### src/rtl/tv80_mem_bridge.sv
// tv80_mem_bridge: adapts the tv80s CPU bus to a synchronous single-port RAM.
// Optional macro TV80_BRIDGE_IO_WINDOW_EN maps I/O ports into RAM page IO_PAGE.
`default_nettype none

module tv80_mem_bridge #(
  parameter int         WAIT_STATES = 1,
  parameter logic [7:0] IO_PAGE     = 8'h10
) (
  input  logic        clk,
  input  logic        reset_n,
  input  logic [15:0] cpu_a,
  input  logic [7:0]  cpu_do,
  input  logic        mreq_n,
  input  logic        iorq_n,
  input  logic        rd_n,
  input  logic        wr_n,
  input  logic        m1_n,
  output logic [7:0]  cpu_di,
  output logic        wait_n,
  output logic [15:0] ram_addr,
  output logic [7:0]  ram_wdata,
  output logic        ram_re,
  output logic        ram_we,
  input  logic [7:0]  ram_rdata,
  output logic        busy
);

  typedef enum logic [2:0] {
    S_IDLE  = 3'd0,
    S_ISSUE = 3'd1,
    S_DATA  = 3'd2,
    S_WAIT  = 3'd3,
    S_HOLD  = 3'd4
  } state_t;

  localparam logic [2:0] c_WAIT = 3'(WAIT_STATES);

`ifdef TV80_BRIDGE_IO_WINDOW_EN
  localparam logic c_IO_WIN = 1'b1;
`else
  localparam logic c_IO_WIN = 1'b0;
`endif

  state_t      r_state;
  state_t      w_next;
  logic [15:0] r_addr;
  logic [7:0]  r_wdata;
  logic [7:0]  r_di;
  logic        r_wr;
  logic [2:0]  r_cnt;

  logic w_rw;
  logic w_mem;
  logic w_io;
  logic w_inta;

  // Memory wins when MREQ and IORQ are both low; refresh has no strobe and is ignored.
  assign w_rw   = !rd_n || !wr_n;
  assign w_mem  = !mreq_n && w_rw;
  assign w_io   = mreq_n && !iorq_n && m1_n && w_rw;
  assign w_inta = mreq_n && !iorq_n && !m1_n;

  always_ff @(posedge clk or negedge reset_n) begin
    if (!reset_n) begin
      r_state <= S_IDLE;
    end else begin
      r_state <= w_next;
    end
  end

  always_comb begin
    w_next = r_state;
    ram_re = 1'b0;
    ram_we = 1'b0;
    wait_n = 1'b1;
    busy   = 1'b1;
    case (r_state)
      S_IDLE: begin
        busy = 1'b0;
        if (w_mem) begin
          w_next = S_ISSUE;
        end else if (w_inta) begin
          w_next = S_HOLD;
        end else if (w_io) begin
          w_next = c_IO_WIN ? S_ISSUE : S_HOLD;
        end
      end
      S_ISSUE: begin
        // Strobes are a pure state decode so an async reset kills them instantly.
        ram_re = !r_wr;
        ram_we = r_wr;
        wait_n = 1'b0;
        w_next = S_DATA;
      end
      S_DATA: begin
        wait_n = 1'b0;
        w_next = (c_WAIT != 3'd0) ? S_WAIT : S_HOLD;
      end
      S_WAIT: begin
        wait_n = 1'b0;
        if (r_cnt <= 3'd1) begin
          w_next = S_HOLD;
        end
      end
      S_HOLD: begin
        if (mreq_n && iorq_n) begin
          w_next = S_IDLE;
        end
      end
      default: begin
        w_next = S_IDLE;
      end
    endcase
  end

  always_ff @(posedge clk or negedge reset_n) begin
    if (!reset_n) begin
      r_addr  <= 16'h0000;
      r_wdata <= 8'h00;
      r_wr    <= 1'b0;
      r_di    <= 8'hFF;
      r_cnt   <= 3'd0;
    end else begin
      case (r_state)
        S_IDLE: begin
          if (w_mem || w_io) begin
            r_addr  <= w_mem ? cpu_a : {IO_PAGE, cpu_a[7:0]};
            r_wdata <= cpu_do;
            r_wr    <= !wr_n;
            // Unmapped I/O reads float high.
            if (w_io && !c_IO_WIN && wr_n) begin
              r_di <= 8'hFF;
            end
          end else if (w_inta) begin
            r_di <= 8'hFF;
          end
        end
        S_DATA: begin
          if (!r_wr) begin
            r_di <= ram_rdata;
          end
          r_cnt <= c_WAIT;
        end
        S_WAIT: begin
          r_cnt <= r_cnt - 3'd1;
        end
        default: begin
        end
      endcase
    end
  end

  assign cpu_di    = r_di;
  assign ram_addr  = r_addr;
  assign ram_wdata = r_wdata;

endmodule

`default_nettype wire

### config.mk
export PLATFORM = asap7
export DESIGN_NAME = tv80_mem_bridge
export DESIGN_NICKNAME = d
export VERILOG_FILES = /design/src/rtl/tv80_mem_bridge.sv
export SDC_FILE = /design/constraint.sdc
export NUM_CORES = 1
export LEC_CHECK = 0
export BUFFER_PORTS_ARGS = -buffer_cell BUFx4_ASAP7_75t_R
export CORE_ASPECT_RATIO = 1.2
export CORE_UTILIZATION = 51
export CORNER = WC
export CTS_CLUSTER_DIAMETER = 8
export DETAILED_ROUTE_END_ITERATION = 10
export MAX_ROUTING_LAYER = M5
export PLACE_DENSITY = 0.81
export SLEW_MARGIN = 20
export SYNTH_ARGS = -nofsm -noshare
export SYNTH_HDL_FRONTEND = slang
export SYNTH_SLANG_ARGS = --single-unit
### constraint.sdc
# times in ps, capacitances in fF
create_clock -name clk -period 430 [get_ports clk]
set_clock_uncertainty 5 [all_clocks]
set_input_delay 64.5 -clock clk [delete_from_list [all_inputs] [get_ports clk]]
set_output_delay 64.5 -clock clk [all_outputs]
set_load 1 [all_outputs]
==> metrics.yaml, run 1 <==
status:
  status: "complete, no violations"
pwr:
  cellLeakagePower_nw: 394
  power.share.sequential_pct: 38.1
  netSwitchingFraction_pct: 34.8
  clockPowerShare_pct: 10.7
  p_sw_w: 0.000161
  internal_power_w: 0.000300
  comb_power_share_pct: 51.2
  cellPowerDensity_mw_per_mm2: 11700
  vdd_drop_max_v: 0.00248
timing:
  unrepaired_setup_endpoints_after_global_routing: "false"
  final.period_utilization_pct: 95.4
  timing.max_slew.rel_slack_pct: 54.4
  setup_viol: 0
  timing.final.max_slew_violations: 0
  finalCriticalPeriod_ps: 410
  max_slew.worst_pin.slew_ps: 146
  worst_hold_slack_ps: 12.5
  fmaxAchievable_mhz: 2440
  fin_tns_setup_ps: 0
  final_hold_viol_count: 0
logic_synthesis:
  ffs_w_async_s_r_synth_pct: 100
  synth_ff_type: "DFFASRHQNx1_ASAP7_75t_R"
  post_synth_instance_area_um2: 28.6
  synthesis.yosys.warnings: 1
  syn_avg_cell_area_um2: 0.139
  share_of_the_synthesized_area_in_the_top_cell_type_pct: 51.7
  yosysUniqueCellTypes: 24
  synth.top_cells.by_area: "DFFASRHQNx1_ASAP7_75t_R, NOR2x1_ASAP7_75t_R, INVx1_ASAP7_75t_R, AO21x1_ASAP7_75t_R, AND4x1_ASAP7_75t_R"
  yosys_register_bits: 39
  synthDominantAreaCellType: "DFFASRHQNx1_ASAP7_75t_R"
  synth-seq-area-share_pct: 51.7
  synth_cells: 206
run:
  maxCapViolCount: 0
detailed_routing:
  antenna_left: 0
  drtIter0Drc: 41
  vias_per_cell: 5.38
  vias: 2054
  drt_drc_violations_left: 0
  detailroute.wirelength.m4_um: 40
  routed_wl_um: 529
  drt-m2-wl_um: 195
  wl_per_cell_um: 1.38
  m3RoutedLength_um: 250
  firstDrtPassIters: 2
die:
  initial_core_util_pct: 51.9
  die_height_um: 10.2
  fp.dieW_um: 8.84
  die_area_um2: 90.2
  placementRows: 30
  io-pin-count: 75
  core_area_um2: 55.1
finish:
  flow.area_growth_from_synthesis_pct: 38.4
  combined_area_of_the_multi_input_logic_cells_um2: 10.2
  share_of_layout_cells_above_drive_strength_1_pct: 33.2
  insertedDiodeCount: 0
  layout.area.seq_um2: 14.8
  mostFrequentLayoutCell: "BUFx4_ASAP7_75t_R"
  fill_cells: 315
  layout.cells.most_common_list: "BUFx4_ASAP7_75t_R, INVx1_ASAP7_75t_R, DFFASRHQNx1_ASAP7_75t_R, TIEHIx1_ASAP7_75t_R, NOR2x1_ASAP7_75t_R"
  finish.net_count: 360
clock_tree:
  clk-insertion-delay-late_ps: 78
  cts.root.buffer_cell: "BUFx2_ASAP7_75t_R"
  cts_htree_levels: 2
  clk_pin_slew_worst_paths_ps: 56
  cts_buffers: 5
  postCtsSetupRepairBufs: 0
  cts_tree: "done"
  tritoncts_num_sinks: 39
  clock_tree.buffer_depth: 2
grt:
  grt_util_all_layers_pct: 10.0
  pin_count_of_the_biggest_net_entering_global_routing: 40
  grt_pass1_vias: 2087
  total_global_routing_overflow: 0
  grt_pass1_wl_um: 885
setup_path:
  critical_path.startpoint_type: "register"
  r2r_setup_slack_ps: 67
  r2r_start: "r_state[0]$_DFFE_PN0P_"
  required_ps: 361
  setup_crit_end_kind: "output port"
  r2r_cells: 5
  worstSetupStartpoint: "r_state[0]$_DFFE_PN0P_"
  worstSetupPathType: "register to output port"
  timing.critical_path.fanout_max: 7
  worst_ep_arrival_ps: 341
  crit_end: "ram_we"
  worstReg2RegEnd: "cpu_di[6]$_DFFE_PN1P_"
placed_design:
  routabilityCongestion: 0.566
  buffer_ports.inserted: 74
  detailedPlacementHpwl_um: 418
hold_path:
  hold_path_class: "input port to register"
## area by class of cell
type	count	share of cell area (%)
clock inverter	1	0.221
tap	60	4.42
multi-input combinational	106	25.9
clock buffer	7	1.80
timing repair buffer	80	20.4
sequential	39	37.3
tie	39	4.31
inverter	50	5.60
## worst min path at each step
| stage | startpoint | endpoint | slack (ps) | depth (start not counted) |
|---|---|---|---|---|
| after floorplan | reset_n | cpu_di[0]$_DFFE_PN1P_ | 17 | 0 |
| after global placement | cpu_di[4]$_DFFE_PN1P_ | cpu_di[4]$_DFFE_PN1P_ | 79 | 1 |
| after detailed placement | cpu_di[7]$_DFFE_PN1P_ | cpu_di[7]$_DFFE_PN1P_ | 80 | 1 |
| after CTS | cpu_a[4] | ram_addr[4]$_DFFE_PN0P_ | 9 | 2 |
| after global routing | cpu_a[1] | ram_addr[1]$_DFFE_PN0P_ | 2 | 2 |
| final | cpu_a[4] | ram_addr[4]$_DFFE_PN0P_ | 13 | 2 |
## power by group through the flow
stage               clock network, W  logic [W]  registers (W)
CTS                        0.0000507   0.000238       0.000176
global route               0.0000534   0.000249       0.000179
detailed placement                 0   0.000237       0.000178
finish                     0.0000495   0.000236       0.000176
floorplan                          0   0.000163       0.000175
global placement                   0   0.000235       0.000178
## registers in the layout (all words and copies together), names as in the netlist
| register | cells |
|---|---|
| ram_wdata | 8 |
| ram_addr | 16 |
| r_cnt | 3 |
| r_wr | 1 |
| r_state | 3 |
| cpu_di | 8 |
## metrics by stage
stage	cell area, µm²	utilization [%]	worst slack (ps)	total power [W]	cells
floorplan	30.3	-	54.5	0.000338	244
global placement	38.7	70.2	77.0	0.000413	373
detailed placement	38.7	70.2	76.9	0.000416	373
CTS	39.6	71.8	9.72	0.000465	382
global route	39.6	71.8	7.94	0.000481	382
finish	39.6	71.8	19.9	0.000461	382
## synthesized netlist by cell type, types with 2 or more instances
library cell             instances
AND2x2_ASAP7_75t_R               2
AND3x1_ASAP7_75t_R               5
AND4x1_ASAP7_75t_R              11
AO21x1_ASAP7_75t_R              24
AO21x2_ASAP7_75t_R               6
AOI21x1_ASAP7_75t_R              9
BUFx12f_ASAP7_75t_R              2
BUFx2_ASAP7_75t_R                3
BUFx3_ASAP7_75t_R                2
BUFx6f_ASAP7_75t_R               2
DFFASRHQNx1_ASAP7_75t_R         39
INVx1_ASAP7_75t_R               49
NAND2x1_ASAP7_75t_R              7
NOR2x1_ASAP7_75t_R              26
OA211x2_ASAP7_75t_R              3
OA21x2_ASAP7_75t_R               5
OAI21x1_ASAP7_75t_R              2
OR3x1_ASAP7_75t_R                3
## routing by layer
metal	GRT usage (%)	share of wire [%]
M6	-	0
M7	-	0
M4	2.30	7.6
M3	15.1	47
M2	16.7	37
M5	3.71	7.9
## what timing repair did
item | in CTS | in global routing
resized for setup | 0 | 1
hold buffers | 1 | 0
endpoints found under the hold margin | 17 | 0
endpoints found under the setup margin | 0 | 1
## cells by family (layout without fill, tap and decap cells)
family | after synthesis | count (layout) | share of synthesized area [%]
buffers and inverters | 60 | 138 | 12.4
AND/OR/NAND/NOR | 56 | 56 | 18.3
AO/OA/AOI/OAI | 50 | 50 | 17.5
flip-flops | 39 | 39 | 51.7
other | 1 | 39 | 0.153
## worst max-delay path, stage by stage (launching register included)
cell	delay [ps]
DFFASRHQNx1_ASAP7_75t_R	107
BUFx3_ASAP7_75t_R	45
INVx1_ASAP7_75t_R	24
AND4x1_ASAP7_75t_R	49
BUFx4_ASAP7_75t_R	37
No activity file was read; power rests on OpenSTA's default activity.
==> run 2: changes to the inputs <==
--- a/config.mk
+++ b/config.mk
@@ -6,13 +6,15 @@
 export NUM_CORES = 1
 export LEC_CHECK = 0
 export BUFFER_PORTS_ARGS = -buffer_cell BUFx4_ASAP7_75t_R
+export CELL_PAD_IN_SITES_DETAIL_PLACEMENT = 0
+export CELL_PAD_IN_SITES_GLOBAL_PLACEMENT = 2
 export CORE_ASPECT_RATIO = 1.2
-export CORE_UTILIZATION = 51
+export CORE_UTILIZATION = 32
 export CORNER = WC
 export CTS_CLUSTER_DIAMETER = 8
 export DETAILED_ROUTE_END_ITERATION = 10
 export MAX_ROUTING_LAYER = M5
-export PLACE_DENSITY = 0.81
+export PLACE_DENSITY_LB_ADDON = 0.1
 export SLEW_MARGIN = 20
 export SYNTH_ARGS = -nofsm -noshare
 export SYNTH_HDL_FRONTEND = slang
==> metrics.yaml, run 2 (synthesis gave the netlist of run 1 again) <==
finish:
  share_of_layout_cells_above_drive_strength_1_pct: 33.2  # unchanged
  layout.cells.most_common_list: "BUFx4_ASAP7_75t_R, INVx1_ASAP7_75t_R, DFFASRHQNx1_ASAP7_75t_R, TIEHIx1_ASAP7_75t_R, NOR2x1_ASAP7_75t_R"  # unchanged
  post-route-util_pct: 45.3  # was 71.8%
  finish.net_count: 360  # unchanged
  insertedDiodeCount: 0  # unchanged
  fill_cells: 521  # was 315
  flow.area_growth_from_synthesis_pct: 39.7  # was 38.4%
  largest_register_ffs: 16  # unchanged
  mostFrequentLayoutCell: "BUFx4_ASAP7_75t_R"  # unchanged
setup_path:
  critical_path.startpoint_type: "register"  # unchanged
  worst_ep_arrival_ps: 338  # was 341 ps
  crit_path_top_delay_cell: "DFFASRHQNx1_ASAP7_75t_R"  # unchanged
  crit_chain: "BUFx3, INVx1, AND4x1, BUFx4"  # unchanged
  r2r_cells: 6  # was 5
  required_ps: 361  # about the same
  r2r_setup_slack_ps: 38  # was 67 ps
  worstSetupPathType: "register to output port"  # unchanged
  worstReg2RegEnd: "cpu_di[5]$_DFFE_PN1P_"  # was cpu_di[6]$_DFFE_PN1P_
  r2r_start: "r_state[0]$_DFFE_PN0P_"  # unchanged
  longest_individual_stage_delay_on_the_worst_path_ps: 103  # was 107 ps
  timing.critical_path.fanout_max: 7  # unchanged
  setup_crit_end_kind: "output port"  # unchanged
placed_design:
  routabilityCongestion: 0.518  # was 0.566
  detailedPlacementHpwl_um: 439  # was 418 µm
  buffer_ports.inserted: 74  # unchanged
detailed_routing:
  drtIter0Drc: 55  # was 41
  vias_per_cell: 5.21  # was 5.38
  antenna_left: 0  # unchanged
  wl_per_cell_um: 1.46  # was 1.38 µm
  routed_wl_um: 580  # was 529 µm
  drt-m2-wl_um: 220  # was 195 µm
  m3RoutedLength_um: 274  # was 250 µm
  drt_drc_violations_left: 0  # unchanged
  detailroute.wirelength.m4_um: 40  # unchanged
  firstDrtPassIters: 2  # unchanged
  dr.max_layer_used: "M5"  # unchanged
  vias: 2075  # was 2054
die:
  die_height_um: 12.4  # was 10.2 µm
  die_area_um2: 131  # was 90.2 µm²
  placementRows: 38  # was 30
  io-pin-count: 75  # unchanged
  fp.dieW_um: 10.6  # was 8.84 µm
  core_area_um2: 88.1  # was 55.1 µm²
  initial_core_util_pct: 32.5  # was 51.9%
grt:
  total_global_routing_overflow: 0  # unchanged
  grt_util_all_layers_pct: 7.55  # was 10.0%
  grt_pass1_wl_um: 979  # was 885 µm
  grt_pass1_vias: 2147  # was 2087
  pin_count_of_the_biggest_net_entering_global_routing: 44  # was 40
timing:
  unrepaired_setup_endpoints_after_global_routing: "false"  # unchanged
  max_slew.worst_pin.slew_ps: 161  # was 146 ps
  setup_viol: 0  # unchanged
  final_hold_viol_count: 0  # unchanged
  timing.max_slew.rel_slack_pct: 49.8  # was 54.4%
  fin_tns_setup_ps: 0  # unchanged
  finalCriticalPeriod_ps: 407  # was 410 ps
  final.period_utilization_pct: 94.7  # was 95.4%
  fmaxAchievable_mhz: 2460  # was 2440 MHz
  timing.final.max_slew_violations: 0  # unchanged
  worst_hold_slack_ps: 13.5  # was 12.5 ps
pwr:
  post-layout-total-power_w: 0.000459  # was 0.000461 W
  cellPowerDensity_mw_per_mm2: 11500  # was 11700 mW/mm²
  cellLeakagePower_nw: 391  # was 394 nW
  vdd_drop_max_v: 0.00263  # was 0.00248 V
clock_tree:
  clk_pin_slew_worst_paths_ps: 53  # was 56 ps
  tritoncts_num_sinks: 39  # unchanged
  cts.root.buffer_cell: "BUFx2_ASAP7_75t_R"  # unchanged
  cts_buffers: 5  # unchanged
  cts_htree_levels: 2  # unchanged
  clk-insertion-delay-late_ps: 78  # about the same
  clock_tree.buffer_depth: 2  # unchanged
  cts_tree: "done"  # unchanged
run:
  maxCapViolCount: 0  # unchanged
hold_path:
  worst_hold_path.num_cells: 2  # unchanged
  hold_path_class: "input port to register"  # unchanged
  min_delay_worst_endpoint: "ram_addr[7]$_DFFE_PN0P_"  # was ram_addr[4]$_DFFE_PN0P_
  worst_hold_startpoint: "cpu_a[7]"  # was cpu_a[4]
status:
  status: "complete, no violations"  # unchanged
## run 2: changes by cell type in the layout (fill, tap and decap cells not counted)
cell / before / now
BUFx10_ASAP7_75t_R: 0 / 1
BUFx2_ASAP7_75t_R: 8 / 11
INVx4_ASAP7_75t_R: 1 / 0
BUFx3_ASAP7_75t_R: 2 / 1
BUFx8_ASAP7_75t_R: 2 / 0
## run 2: layer usage
metal	vias to the layer above	global-route usage, %
M7	-	-
M6	0	-
M5	0	3.02
M4	50	2.18
M3	99	11.7
M2	1094	11.5
M1	832	-
## run 2: critical path: cells and delay by family, from the launching register on
family / cells / cell delay (ps)
flip-flops: 1 / 103
buffers and inverters: 3 / 107
AND/OR/NAND/NOR: 1 / 49
## run 2: per-stage QoR
step           std cells  area [µm²]  worst slack, ps
6_report             398        39.9             22.9
4_1_cts              396        39.8             2.62
3_3_place_gp         388        39.1             61.5
5_1_grt              398        39.9             6.85
3_5_place_dp         388        39.1             64.7
2_1_floorplan        244        30.3             54.5
## run 2: worst max path at each step
stage          depth (start not counted)                    from                  endpoint  slack [ps]
2_1_floorplan                          6  r_state[0]$_DFFE_PN0P_  ram_addr[12]$_DFFE_PN0P_          55
3_3_place_gp                           5  r_state[0]$_DFFE_PN0P_     cpu_di[0]$_DFFE_PN1P_          62
3_5_place_dp                           5  r_state[0]$_DFFE_PN0P_     cpu_di[3]$_DFFE_PN1P_          65
4_1_cts                                4  r_state[0]$_DFFE_PN0P_                    ram_re           3
5_1_grt                                4  r_state[0]$_DFFE_PN0P_                    ram_re           7
6_report                               4  r_state[0]$_DFFE_PN0P_                    ram_re          23
## run 2: final cells by class
class	instances	area (µm²)	share of cell area, %
Clock buffer	8	0.714	1.79
Sequential cell	39	14.8	37.0
Inverter	50	2.22	5.55
Tie cell	39	1.71	4.27
Timing Repair Buffer	80	8.08	20.2
Multi-Input combinational cell	106	10.2	25.6
Tap cell	76	2.22	5.55
## run 2: power breakdown
group          internal (W)  total (W)  switching [W]
Sequential         0.000144   0.000175      0.0000311
Combinational      0.000134   0.000237       0.000103
Clock             0.0000204  0.0000468      0.0000264
Total              0.000298   0.000459       0.000160
## run 2: what timing repair did
item	4_1_cts	5_1_grt
gates resized for setup	0	1
endpoints found under the hold margin	0	6
hold buffers	0	1
setup buffers	0	1
endpoints found under the setup margin	0	2
